==> src/rtl/snoop_cache.sv <==
// Single-line, single-word write-back MSI cache with a point-to-point snoop
// link to one peer cache and a request/ack port to the shared memory bus.
module snoop_cache #(
   parameter int WORD_W  = 16,
   parameter int ADDR_W  = 8,
   parameter int IO_W    = 2,
   parameter int STATE_W = 2,
   parameter bit MASTER  = 1'b0
) (
   input  logic              clk,
   input  logic              reset,
   input  logic [IO_W-1:0]   rwFromCPU,
   input  logic [ADDR_W-1:0] addrFromCPU,
   input  logic [WORD_W-1:0] dataFromCPU,
   output logic              cacheEnToCPU,
   output logic [WORD_W-1:0] dataToCPU,
   input  logic [WORD_W-1:0] dataFromMem,
   input  logic              memEn,
   output logic [IO_W-1:0]   rwToMem,
   output logic [ADDR_W-1:0] addrToMem,
   output logic [WORD_W-1:0] dataToMem,
   input  logic              havMsgFromCache,
   input  logic              rmFromCache,
   input  logic              wmFromCache,
   input  logic              invFromCache,
   input  logic [ADDR_W-1:0] addrFromCache,
   input  logic              allowReadFromCache,
   input  logic [ADDR_W-1:0] allowReadFromCacheAddr,
   output logic              havMsgToCache,
   output logic              rmToCache,
   output logic              wmToCache,
   output logic              invToCache,
   output logic [ADDR_W-1:0] addrToCache,
   output logic              allowReadToCache,
   output logic [ADDR_W-1:0] allowReadToCacheAddr,
   output logic [STATE_W-1:0] debugState,
   output logic [WORD_W-1:0] debugCacheLine
);

   localparam logic [STATE_W-1:0] ST_I = STATE_W'(0);
   localparam logic [STATE_W-1:0] ST_S = STATE_W'(1);
   localparam logic [STATE_W-1:0] ST_M = STATE_W'(2);
   localparam logic [IO_W-1:0]    RW_RD = IO_W'(1);
   localparam logic [IO_W-1:0]    RW_WR = IO_W'(2);

   typedef enum logic [2:0] {
      IDLE, WB, REQ, MEMRD, DONE, SWB, SACK
   } fsm_t;

   fsm_t              fsm, fsm_nx, snp_fsm;
   logic [STATE_W-1:0] coh, coh_nx, snp_coh;
   logic [ADDR_W-1:0] tag, tag_nx;
   logic [WORD_W-1:0] line, line_nx;
   logic [2:0]        kind, kind_nx;
   logic [ADDR_W-1:0] snp_addr, snp_addr_nx;
   logic              snp_rm, snp_rm_nx;

   logic cpu_rd, cpu_wr, cpu_go, hit, snp_hit, acked;

   assign cpu_rd  = (rwFromCPU == RW_RD);
   assign cpu_wr  = (rwFromCPU == RW_WR);
   assign cpu_go  = (cpu_rd || cpu_wr) && !allowReadFromCache;
   assign hit     = (tag == addrFromCPU) && (coh != ST_I);
   assign snp_hit = (tag == addrFromCache) && (coh != ST_I);
   assign acked   = allowReadFromCache &&
                    (allowReadFromCacheAddr == addrFromCPU);

   assign debugState     = coh;
   assign debugCacheLine = line;

   // Snoop outcome: dirty copies are flushed before acking
   always_comb begin
      snp_fsm = SACK;
      snp_coh = coh;
      if (snp_hit && coh == ST_M && (rmFromCache || wmFromCache))
         snp_fsm = SWB;
      else if (snp_hit && coh == ST_S && (wmFromCache || invFromCache))
         snp_coh = ST_I;
   end

   always_ff @(posedge clk) begin
      if (reset) begin
         fsm      <= IDLE;
         coh      <= ST_I;
         tag      <= '0;
         line     <= '0;
         kind     <= '0;
         snp_addr <= '0;
         snp_rm   <= 1'b0;
      end else begin
         fsm      <= fsm_nx;
         coh      <= coh_nx;
         tag      <= tag_nx;
         line     <= line_nx;
         kind     <= kind_nx;
         snp_addr <= snp_addr_nx;
         snp_rm   <= snp_rm_nx;
      end
   end

   always_comb begin
      fsm_nx      = fsm;
      coh_nx      = coh;
      tag_nx      = tag;
      line_nx     = line;
      kind_nx     = kind;
      snp_addr_nx = snp_addr;
      snp_rm_nx   = snp_rm;
      cacheEnToCPU         = 1'b0;
      dataToCPU            = '0;
      rwToMem              = '0;
      addrToMem            = '0;
      dataToMem            = '0;
      havMsgToCache        = 1'b0;
      rmToCache            = 1'b0;
      wmToCache            = 1'b0;
      invToCache           = 1'b0;
      addrToCache          = '0;
      allowReadToCache     = 1'b0;
      allowReadToCacheAddr = '0;
      unique case (fsm)
         IDLE: begin
            if (havMsgFromCache) begin
               fsm_nx      = snp_fsm;
               coh_nx      = snp_coh;
               snp_addr_nx = addrFromCache;
               snp_rm_nx   = rmFromCache;
            end else if (cpu_go) begin
               if (hit && cpu_rd) begin
                  fsm_nx = DONE;
               end else if (hit && coh == ST_M) begin
                  line_nx = dataFromCPU;
                  fsm_nx  = DONE;
               end else begin
                  kind_nx = {cpu_rd, cpu_wr && !hit, cpu_wr && hit};
                  fsm_nx  = (!hit && coh == ST_M) ? WB : REQ;
               end
            end
         end
         WB: begin
            rwToMem   = RW_WR;
            addrToMem = tag;
            dataToMem = line;
            if (memEn) begin
               coh_nx = ST_I;
               fsm_nx = REQ;
            end
         end
         REQ: begin
            havMsgToCache = 1'b1;
            rmToCache     = kind[2];
            wmToCache     = kind[1];
            invToCache    = kind[0];
            addrToCache   = addrFromCPU;
            if (acked) begin
               if (kind[2]) begin
                  fsm_nx = MEMRD;
               end else begin
                  line_nx = dataFromCPU;
                  tag_nx  = addrFromCPU;
                  coh_nx  = ST_M;
                  fsm_nx  = DONE;
               end
            end else if (havMsgFromCache && !MASTER) begin
               // Yield to the master; own request is re-evaluated from IDLE
               fsm_nx      = snp_fsm;
               coh_nx      = snp_coh;
               snp_addr_nx = addrFromCache;
               snp_rm_nx   = rmFromCache;
            end
         end
         MEMRD: begin
            rwToMem   = RW_RD;
            addrToMem = addrFromCPU;
            if (memEn) begin
               line_nx = dataFromMem;
               tag_nx  = addrFromCPU;
               coh_nx  = ST_S;
               fsm_nx  = DONE;
            end
         end
         DONE: begin
            cacheEnToCPU = 1'b1;
            dataToCPU    = line;
            fsm_nx       = IDLE;
         end
         SWB: begin
            rwToMem   = RW_WR;
            addrToMem = tag;
            dataToMem = line;
            if (memEn) begin
               coh_nx = snp_rm ? ST_S : ST_I;
               fsm_nx = SACK;
            end
         end
         SACK: begin
            allowReadToCache     = 1'b1;
            allowReadToCacheAddr = snp_addr;
            if (!havMsgFromCache)
               fsm_nx = IDLE;
         end
         default: fsm_nx = IDLE;
      endcase
   end

endmodule

==> config.mk <==
export PLATFORM = asap7
export DESIGN_NAME = snoop_cache
export DESIGN_NICKNAME = d
export VERILOG_FILES = /design/src/rtl/snoop_cache.sv
export SDC_FILE = /design/constraint.sdc
export NUM_CORES = 1
export LEC_CHECK = 0
export ABC_AREA = 1
export BUFFER_PORTS_ARGS = -buffer_cell BUFx4_ASAP7_75t_R
export CAP_MARGIN = 30
export CORE_MARGIN = 1
export CORE_UTILIZATION = 40
export CORNER = TC
export CTS_BUF_LIST = BUFx4_ASAP7_75t_R BUFx8_ASAP7_75t_R
export CTS_CLUSTER_SIZE = 14
export DETAILED_ROUTE_END_ITERATION = 8
export GPL_ROUTABILITY_DRIVEN = 0
export HOLD_SLACK_MARGIN = 3.0
export PLACE_DENSITY = 0.67
export SETUP_SLACK_MARGIN = 40.0
export SKIP_LAST_GASP = 1
export SYNTH_ARGS = -nofsm -noshare
export SYNTH_HDL_FRONTEND = slang
export SYNTH_SLANG_ARGS = --single-unit
==> constraint.sdc <==
# times in ps, capacitances in fF
create_clock -name clk -period 630 [get_ports clk]
set_clock_uncertainty 5 [all_clocks]
set_input_delay 94.5 -clock clk [delete_from_list [all_inputs] [get_ports clk]]
set_output_delay 94.5 -clock clk [all_outputs]
set_load 5 [all_outputs]
==> flow_metrics.tcl, run 1 <==
set metrics [dict create \
    synthTopCellsByArea "DFFHQNx1, AOI21x1, OAI21x1, NAND3x1, AND3x1" \
    vias 4515 \
    cts_resized 0 \
    ant_nets 0 \
    maxCapViolations 0 \
    synth_top_area_share_pct 21.8 \
    port_buffers 147 \
    max_slew.worst_pin.slew_ps 219 \
    startpoint_type "register" \
    die_h_um 13.7 \
    start_util_pct 40.4 \
    finalWirelength_mm 1.37 \
    clockBufferDepth 2 \
    relSlewSlack_pct 31.6 \
    fin_crit_ps 472 \
    synth.yosys.seq_area_share_pct 21.8 \
    clk_transition_reported_paths_ps 25 \
    synth_area_per_cell_um2 0.117 \
    first_pass_iters 4 \
    dieArea_um2 188 \
    nets 658 \
    grt_pass1_vias 4341 \
    max_freq_mhz 2120 \
    dpl.hpwl_mm 1.13 \
    hold_violations 0 \
    wire_per_inst_um 2.02 \
    status "finished, final reports clean" \
    cts_made_buffers 5 \
    area_growth_pct 28.6 \
    postLayoutSetupSlackWorst_ps 158 \
    rsz0062_at_grt "false" \
    worstPathRequired_ps 531 \
    path_cells "BUFx3 -> AND3x1 -> AND2x2 -> BUFx4" \
    power_frac_clock_pct 8.9 \
    numClockSinks 41 \
    nFillCells 767 \
    grt_max_degree 40 \
    setup_viol 0 \
    final_common_cell "BUFx4" \
    p_int_uw 269 \
    synthesis.area_um2 54.8 \
    diodes 0 \
    grt_overflow 0 \
    num_rows 43 \
    htreeDepth 2 \
    grt_use_total_pct 8.98 \
    place_ws_ps 195 \
    viasPerCell 6.65 \
    final_cell_mix "BUFx4, INVx1, AOI21x1" \
    p_switching_uw 278 \
    cts_setup_buffers 0 \
    ys_seq_elements 41 \
    swShare_pct 50.8 \
    cp_slowest_cell "DFFHQNx1" \
    ys_warn_count 1 \
    hold_buffers 0 \
    synth.largest_area_cell "DFFHQNx1" \
    synth_nets 534 \
    path_buf_inv 2 \
    p_per_area_mw_per_mm2 7780 \
    drt_iter0_drc 78 \
    path_delay_family "flip-flops" \
    arrival_ps 373 \
    clk_latency_ps 57 \
    path_class "reg2out" \
    cts_tree "done" \
    slew_violations 0 \
    grt_first_pass_wirelength_mm 2.20 \
    ir_drop_mv 2.49 \
    min_path_type "in2reg" \
    postSynthCellCount 468 \
    core_um2 135 \
    drive_gt1_share_pct 42.0 \
    p_leak_nw 68.6 \
    power_frac_seq_pct 25.4 \
    slowest_delay_ps 113 \
    ios 148 \
    worstPathMaxFanout 19 \
    setup_tns_ps 0 \
    synth_cell_type_count 35 \
    finalCritPeriodShare_pct 74.9 \
    die_w_um 13.7 \
    clockRootBuffer "BUFx4" \
    combPwrFrac_pct 65.7 \
    route.detailed.drc 0 \
    end_kind "output pin" \
]
[per-stage QoR]
stage / hold WS [ps] / power, mW / area (um2) / utilization (%) / instances
CTS: 61.3 / 0.551 / 70.4 / 52.0 / 679
floorplan: 59.6 / 0.451 / 54.8 / - / 468
detailed placement: 62.6 / 0.504 / 69.5 / 51.4 / 671
finish: 62.1 / 0.548 / 70.4 / 52.0 / 679
global route: 59.8 / 0.568 / 70.4 / 52.0 / 679
global placement: 61.5 / 0.495 / 69.3 / 51.2 / 670
[final timing paths]
| check | slack (ps) | endpoint | startpoint | cells after the start |
|---|---|---|---|---|
| worst min-delay path | 62 | snp_addr[0]$_SDFFE_PP0P_ | addrFromCache[0] | 2 |
| worst max register to register | 186 | debugCacheLine[8]$_SDFFE_PP0P_ | fsm[1]$_SDFFE_PP0P_ | 7 |
| worst min register to register | 63 | kind[0]$_SDFFE_PP0P_ | kind[0]$_SDFFE_PP0P_ | 2 |
| worst max-delay path | 158 | dataToCPU[9] | fsm[0]$_SDFFE_PP0P_ | 4 |
[registers in the layout, indices dropped and copies added (netlist names)]
signal,cells
snp_addr,8
tag,8
debugCacheLine,16
debugState,2
snp_rm,1
fsm,3
kind,3
[power by group through the flow]
stage                     combinational (mW)  sequential, mW  clock, mW
after floorplan                        0.317           0.134          0
after global placement                 0.352           0.143          0
after detailed placement               0.361           0.143          0
after CTS                              0.362           0.139     0.0501
after global routing                   0.375           0.141     0.0522
final                                  0.360           0.139     0.0490
[final cells by class]
cell class | instances | area, um2 | share of cell area [%]
Clock buffer | 7 | 0.787 | 1.12
Clock inverter | 1 | 0.0729 | 0.104
Sequential cell | 41 | 12.0 | 17.0
Inverter | 63 | 2.83 | 4.02
Tap cell | 86 | 2.51 | 3.56
Multi-Input combinational cell | 330 | 36.8 | 52.2
Timing Repair Buffer | 151 | 15.5 | 22.0
[per-layer routing]
layer	wire length (um)	global-route usage, %	up-vias
M1	-	-	1806
M2	552	20.2	2390
M3	640	17.7	271
M4	150	3.91	48
M5	31	1.78	0
M6	0	0	0
M7	0	0	-
[Yosys cell counts, drive strengths merged]
library cell	instances
OR4	3
BUF	34
AOI211	2
OR3	10
INV	63
NOR2	34
OA21	31
NAND3	22
XNOR2	6
AND4	2
DFFHQN	41
NOR3	2
OR2	3
AO21	25
OAI21	36
AND2	19
NAND2	18
AND3	39
AO32	9
AOI21	47
AO221	1
XOR2	21
[logic make-up (layout without fill, tap and decap cells)]
logic type,after synthesis,after routing,share of synthesized area (%)
and+or+nand+nor,152,152,28.9
AOI/OAI and AO/OA,151,151,30.3
buffers and inverters,97,222,11.0
DFF,41,41,21.8
xor gates and xnor gates,27,27,7.99
Power figures use the tool's default switching activity.
==> inputs of run 2 (changes only) <==
--- a/config.mk
+++ b/config.mk
@@ -5,7 +5,7 @@
 export SDC_FILE = /design/constraint.sdc
 export NUM_CORES = 1
 export LEC_CHECK = 0
-export ABC_AREA = 1
+export ABC_AREA = 0
 export BUFFER_PORTS_ARGS = -buffer_cell BUFx4_ASAP7_75t_R
 export CAP_MARGIN = 30
 export CORE_MARGIN = 1
@@ -16,7 +16,7 @@
 export DETAILED_ROUTE_END_ITERATION = 8
 export GPL_ROUTABILITY_DRIVEN = 0
 export HOLD_SLACK_MARGIN = 3.0
-export PLACE_DENSITY = 0.67
+export PLACE_DENSITY = 0.7
 export SETUP_SLACK_MARGIN = 40.0
 export SKIP_LAST_GASP = 1
 export SYNTH_ARGS = -nofsm -noshare
==> constraint.sdc (replaced) <==
# times in ps, capacitances in fF
create_clock -name clk -period 410 [get_ports clk]
set_clock_uncertainty 5 [all_clocks]
set_input_delay 61.5 -clock clk [delete_from_list [all_inputs] [get_ports clk]]
set_output_delay 61.5 -clock clk [all_outputs]
set_load 5 [all_outputs]
==> run 2 against run 1 <==
  * Cell area is 7.8% lower
  * Area after synthesis is 12% lower
  * Wire length decreased by 1.2%
==> flow_metrics.tcl, run 2 <==
set metrics [dict create \
    clockBufferDepth 2 \
    setup_tns_ps 0 \
    grt_use_total_pct 9.56 \
    ir_drop_mv 5.77 \
    synth.most_common_cell "NAND2x1" \
    ys_warn_count 1 \
    start_util_pct 40.9 \
    swShare_pct 47.6 \
    core_um2 118 \
    die_h_um 13.0 \
    nets 609 \
    grt_overflow 0 \
    synthTopCellsByArea "DFFHQNx1, NAND2x1, XOR2x2, AOI211x1, AND3x1" \
    synth_async_sr_flop_share_pct 0 \
    synth_commonest_cells "NAND2x1, INVx1, DFFHQNx1" \
    hold_violations 0 \
    synthesis.area_um2 48.4 \
    p_int_uw 405 \
    largest_reg_flops 16 \
    vias 4327 \
    route.detailed.drc 0 \
    maxCapViolations 0 \
    slew_violations 0 \
    ant_nets 0 \
    whs_ps 34.8 \
    synth_top_area_share_pct 24.7 \
    path_class "reg2out" \
    power_frac_clock_pct 9.1 \
    cts_tree "done" \
    p_switching_uw 368 \
    dpl.hpwl_mm 1.09 \
    diodes 0 \
    synth.largest_area_cell "DFFHQNx1" \
    power_frac_seq_pct 28.3 \
    max_slew.worst_pin.slew_ps 133 \
    drive_gt1_share_pct 43.9 \
    drt_iter0_drc 59 \
    min_path_type "in2reg" \
    max_freq_mhz 2770 \
    synth_cell_type_count 34 \
    synth_flop_cell "DFFHQNx1" \
    status "finished, final reports clean" \
    clk_latency_ps 58 \
    synth_nets 476 \
    final_common_cell "BUFx4" \
    slowest_delay_ps 80 \
    htreeDepth 2 \
    p_leak_nw 63.6 \
    area_growth_pct 34.0 \
    p_per_area_mw_per_mm2 11900 \
    fin_crit_ps 361 \
    relSlewSlack_pct 58.5 \
    final_cell_mix "BUFx4, NAND2x1, INVx1" \
    startpoint_type "register" \
    synth.yosys.seq_area_share_pct 24.7 \
    combPwrFrac_pct 62.6 \
    cp_slowest_cell "DFFHQNx2" \
    ys_seq_elements 41 \
    arrival_ps 294 \
    end_kind "output pin" \
    grt_pass1_vias 4148 \
    dieArea_um2 169 \
    wire_per_inst_um 2.17 \
    viasPerCell 6.93 \
    worstPathRequired_ps 344 \
    rsz0062_at_grt "false" \
    port_buffers 147 \
    synth_area_per_cell_um2 0.118 \
    numClockSinks 41 \
    path_cells "BUFx6f -> OR3x2 -> NOR2x1 -> BUFx4" \
    grt_first_pass_wirelength_mm 2.07 \
    grt_max_degree 23 \
    die_w_um 13.0 \
    finalCritPeriodShare_pct 87.9 \
    clk_transition_reported_paths_ps 28 \
    setup_viol 0 \
    totalPowerFinal_uw 773 \
    clockRootBuffer "BUFx4" \
    first_pass_iters 4 \
    finalWirelength_mm 1.36 \
    num_rows 40 \
    cts_made_buffers 5 \
    ios 148 \
    worstPathMaxFanout 17 \
    postSynthCellCount 410 \
]
-- run 2: metal layers --
| metal | track usage, % | vias to the layer above | wire [um] |
|---|---|---|---|
| M1 | - | 1700 | - |
| M2 | 20.9 | 2253 | 497 |
| M3 | 18.9 | 312 | 633 |
| M4 | 4.33 | 62 | 176 |
| M5 | 2.60 | 0 | 50 |
| M6 | 0 | 0 | 0 |
| M7 | 0 | - | 0 |
-- run 2: final timing paths --
check,start,to,slack [ps],cells after the start
worst max-delay path,fsm[2]$_SDFFE_PP0P_,dataToCPU[2],49,4
worst min-delay path,addrFromCache[1],snp_addr[1]$_SDFFE_PP0P_,35,2
worst max register to register,fsm[0]$_SDFFE_PP0P_,debugCacheLine[10]$_SDFFE_PP0P_,65,7
worst min register to register,debugCacheLine[12]$_SDFFE_PP0P_,debugCacheLine[12]$_SDFFE_PP0P_,59,1
-- run 2: cell type report --
cell class / count / area (um2)
Fill cell: 631 / 53.5
Multi-Input combinational cell: 290 / 31.7
Timing Repair Buffer: 157 / 15.9
Sequential cell: 41 / 12.0
Tap cell: 80 / 2.33
Inverter: 48 / 2.16
Clock buffer: 5 / 0.510
Clock inverter: 3 / 0.262
-- run 2: cells by family after synthesis --
| logic type | synth area share [%] |
|---|---|
| and+or+nand+nor | 34.0 |
| xor gates and xnor gates | 6.62 |
| AOI/OAI and AO/OA | 24.7 |
| DFF | 24.7 |
| buffers and inverters | 9.96 |
-- run 2: per-stage QoR --
stage	std cells	cell area, um2	setup WS [ps]	util (%)
2_1_floorplan	410	48.4	73.8	-
3_3_place_gp	614	63.8	59.2	53.9
3_5_place_dp	614	63.8	56.4	53.9
4_1_cts	624	64.8	43.1	54.8
5_1_grt	624	64.9	42.4	54.8
6_report	624	64.9	49.4	54.8
-- run 2: power groups by stage --
stage | clock, mW | sequential [mW] | combinational, mW
detailed placement | 0 | 0.226 | 0.473
floorplan | 0 | 0.213 | 0.385
global route | 0.0747 | 0.222 | 0.503
global placement | 0 | 0.225 | 0.469
finish | 0.0704 | 0.219 | 0.483
CTS | 0.0717 | 0.219 | 0.482
-- run 2: critical path, delay by kind of cell, from the launching register on --
kind	cells	cell delay, ps
DFF	1	80
buffers and inverters	2	61
and+or+nand+nor	2	86
-- run 2: what timing repair did --
item                                    CTS  global route
endpoints found under the setup margin   26             9
setup buffers                             2             0
gates resized for setup                   3             2
hold buffers                              0             0
==> inputs of run 3 (changes only) <==
--- a/config.mk
+++ b/config.mk
@@ -9,14 +9,14 @@
 export BUFFER_PORTS_ARGS = -buffer_cell BUFx4_ASAP7_75t_R
 export CAP_MARGIN = 30
 export CORE_MARGIN = 1
-export CORE_UTILIZATION = 40
+export CORE_UTILIZATION = 45
 export CORNER = TC
 export CTS_BUF_LIST = BUFx4_ASAP7_75t_R BUFx8_ASAP7_75t_R
 export CTS_CLUSTER_SIZE = 14
 export DETAILED_ROUTE_END_ITERATION = 8
 export GPL_ROUTABILITY_DRIVEN = 0
 export HOLD_SLACK_MARGIN = 3.0
-export PLACE_DENSITY = 0.7
+export PLACE_DENSITY = 0.77
 export SETUP_SLACK_MARGIN = 40.0
 export SKIP_LAST_GASP = 1
 export SYNTH_ARGS = -nofsm -noshare
==> run 3 against run 2 <==
  * Worst hold slack worse by 1.8 ps
  * Utilization grew 6.3 points
  * Sequential share of layout area grew 0.054 points
  * Worst setup slack improved by 1.6 ps
  * Combinational power hardly changed
  * Die area is 9.4% lower
  * Critical path depth stayed put
  * Largest power group unchanged
==> flow_metrics.tcl, run 3 (synthesis gave the netlist of run 2 again) <==
set metrics [dict create \
    status "finished, final reports clean" \
    wire_per_inst_um 2.18 \
    final_cell_mix "BUFx4, NAND2x1, INVx1" \
    setup_tns_ps 0 \
    viasPerCell 7.03 \
    htreeDepth 2 \
    clk_latency_ps 58 \
    vias 4352 \
    max_slew.worst_pin.slew_ps 132 \
    largest_reg_flops 16 \
    dpl.hpwl_mm 1.08 \
    die_h_um 12.4 \
    p_switching_uw 366 \
    wl_m3_um 646 \
    cts_made_buffers 5 \
    clockRootBuffer "BUFx4" \
    hold_violations 0 \
    p_int_uw 407 \
    cts_tree "done" \
    dieArea_um2 153 \
    grt_use_total_pct 10.5 \
    path_class "reg2out" \
    drt-m2-wl_um 477 \
    first_pass_iters 4 \
    top_layer "M5" \
    grt_first_pass_wirelength_mm 2.10 \
    hold_buffers 0 \
    critPathCapture "dataToCPU[15]" \
    start_util_pct 45.8 \
    drt_iter0_drc 96 \
    combPwrFrac_pct 62.3 \
    power_frac_clock_pct 9.4 \
    min_path_type "in2reg" \
    maxCapViolations 0 \
    nets 608 \
    numClockSinks 41 \
    r2r_cells 6 \
    setup_viol 0 \
    p_leak_nw 63.4 \
    nFillCells 631 \
    ant_nets 0 \
    min_from "reset" \
    finalWirelength_mm 1.35 \
    swShare_pct 47.4 \
    power_frac_seq_pct 28.4 \
    final_common_cell "BUFx4" \
    p_per_area_mw_per_mm2 11900 \
    port_buffers 147 \
    rsz0062_at_grt "false" \
    wl_m4_um 176 \
    diodes 0 \
    arrival_ps 292 \
    grt_pass1_vias 4246 \
    max_freq_mhz 2790 \
    r2r_slack_ps 63 \
    grt_overflow 0 \
    crit_start "fsm[2]$_SDFFE_PP0P_" \
    clk_transition_reported_paths_ps 27 \
    end_kind "output pin" \
    startpoint_type "register" \
    num_rows 38 \
    clockBufferDepth 2 \
    core_um2 106 \
    finalCritPeriodShare_pct 87.5 \
    drive_gt1_share_pct 43.8 \
    area_growth_pct 33.6 \
    grt_max_degree 26 \
    slew_violations 0 \
    worstPathMaxFanout 17 \
    die_w_um 12.4 \
    ir_drop_mv 4.54 \
    ios 148 \
    worstPathRequired_ps 344 \
    reg2reg_to "debugCacheLine[4]$_SDFFE_PP0P_" \
    fin_crit_ps 359 \
    regToRegStartpoint "fsm[1]$_SDFFE_PP0P_" \
    relSlewSlack_pct 58.8 \
    route.detailed.drc 0 \
    totalPowerFinal_uw 773 \
]
==> run 3: critical path: stages (launching register included) <==
cell	delay (ps)
DFFHQNx2	79
BUFx3	29
OR3x2	67
NOR2x1	19
BUFx4	33
==> run 3: how the worst min path moves through the flow <==
stage                                            to  slack [ps]  cells after the start
floorplan           debugCacheLine[10]$_SDFFE_PP0P_          57                      1
global placement     debugCacheLine[4]$_SDFFE_PP0P_          59                      1
detailed placement   debugCacheLine[6]$_SDFFE_PP0P_          59                      1
CTS                 debugCacheLine[10]$_SDFFE_PP0P_          35                      2
global route               snp_addr[5]$_SDFFE_PP0P_          35                      2
finish              debugCacheLine[14]$_SDFFE_PP0P_          33                      2
==> run 3: power groups by stage <==
stage               sequential [mW]  clock (mW)  combinational [mW]
floorplan                     0.213           0               0.385
global placement              0.226           0               0.466
detailed placement            0.226           0               0.471
CTS                           0.219      0.0719               0.481
global route                  0.222      0.0751               0.501
finish                        0.219      0.0724               0.482
==> run 3: cell type report <==
cell class	count	area (um2)	share of cell area, %
clock buffer	6	0.612	0.946
tap	76	2.22	3.42
sequential	41	12.0	18.5
inverter	48	2.16	3.33
multi-input combinational	290	31.7	49.0
clock inverter	2	0.175	0.270
timing repair buffer	156	15.8	24.5
==> run 3: repair_timing <==
action                     in CTS  in global routing
resized for setup               3                  2
setup buffers                   3                  0
setup endpoints to repair      26                  9
==> run 3: metrics by stage <==
stage	worst slack, ps	instances	cell area [um2]	hold slack, ps	utilization [%]
finish	51.1	619	64.7	33.0	61.2
global route	43.0	619	64.7	35.0	61.2
CTS	44.1	619	64.6	35.1	61.1
detailed placement	57.4	608	63.6	59.1	60.1
global placement	61.3	608	63.6	58.9	60.1
floorplan	73.8	410	48.4	57.1	-
==> run 3: layer usage <==
layer	GRT usage (%)	vias up
M2	22.3	2254
M5	2.75	0
M7	0	-
M3	21.9	348
M6	0	0
M4	4.21	52
M1	-	1698
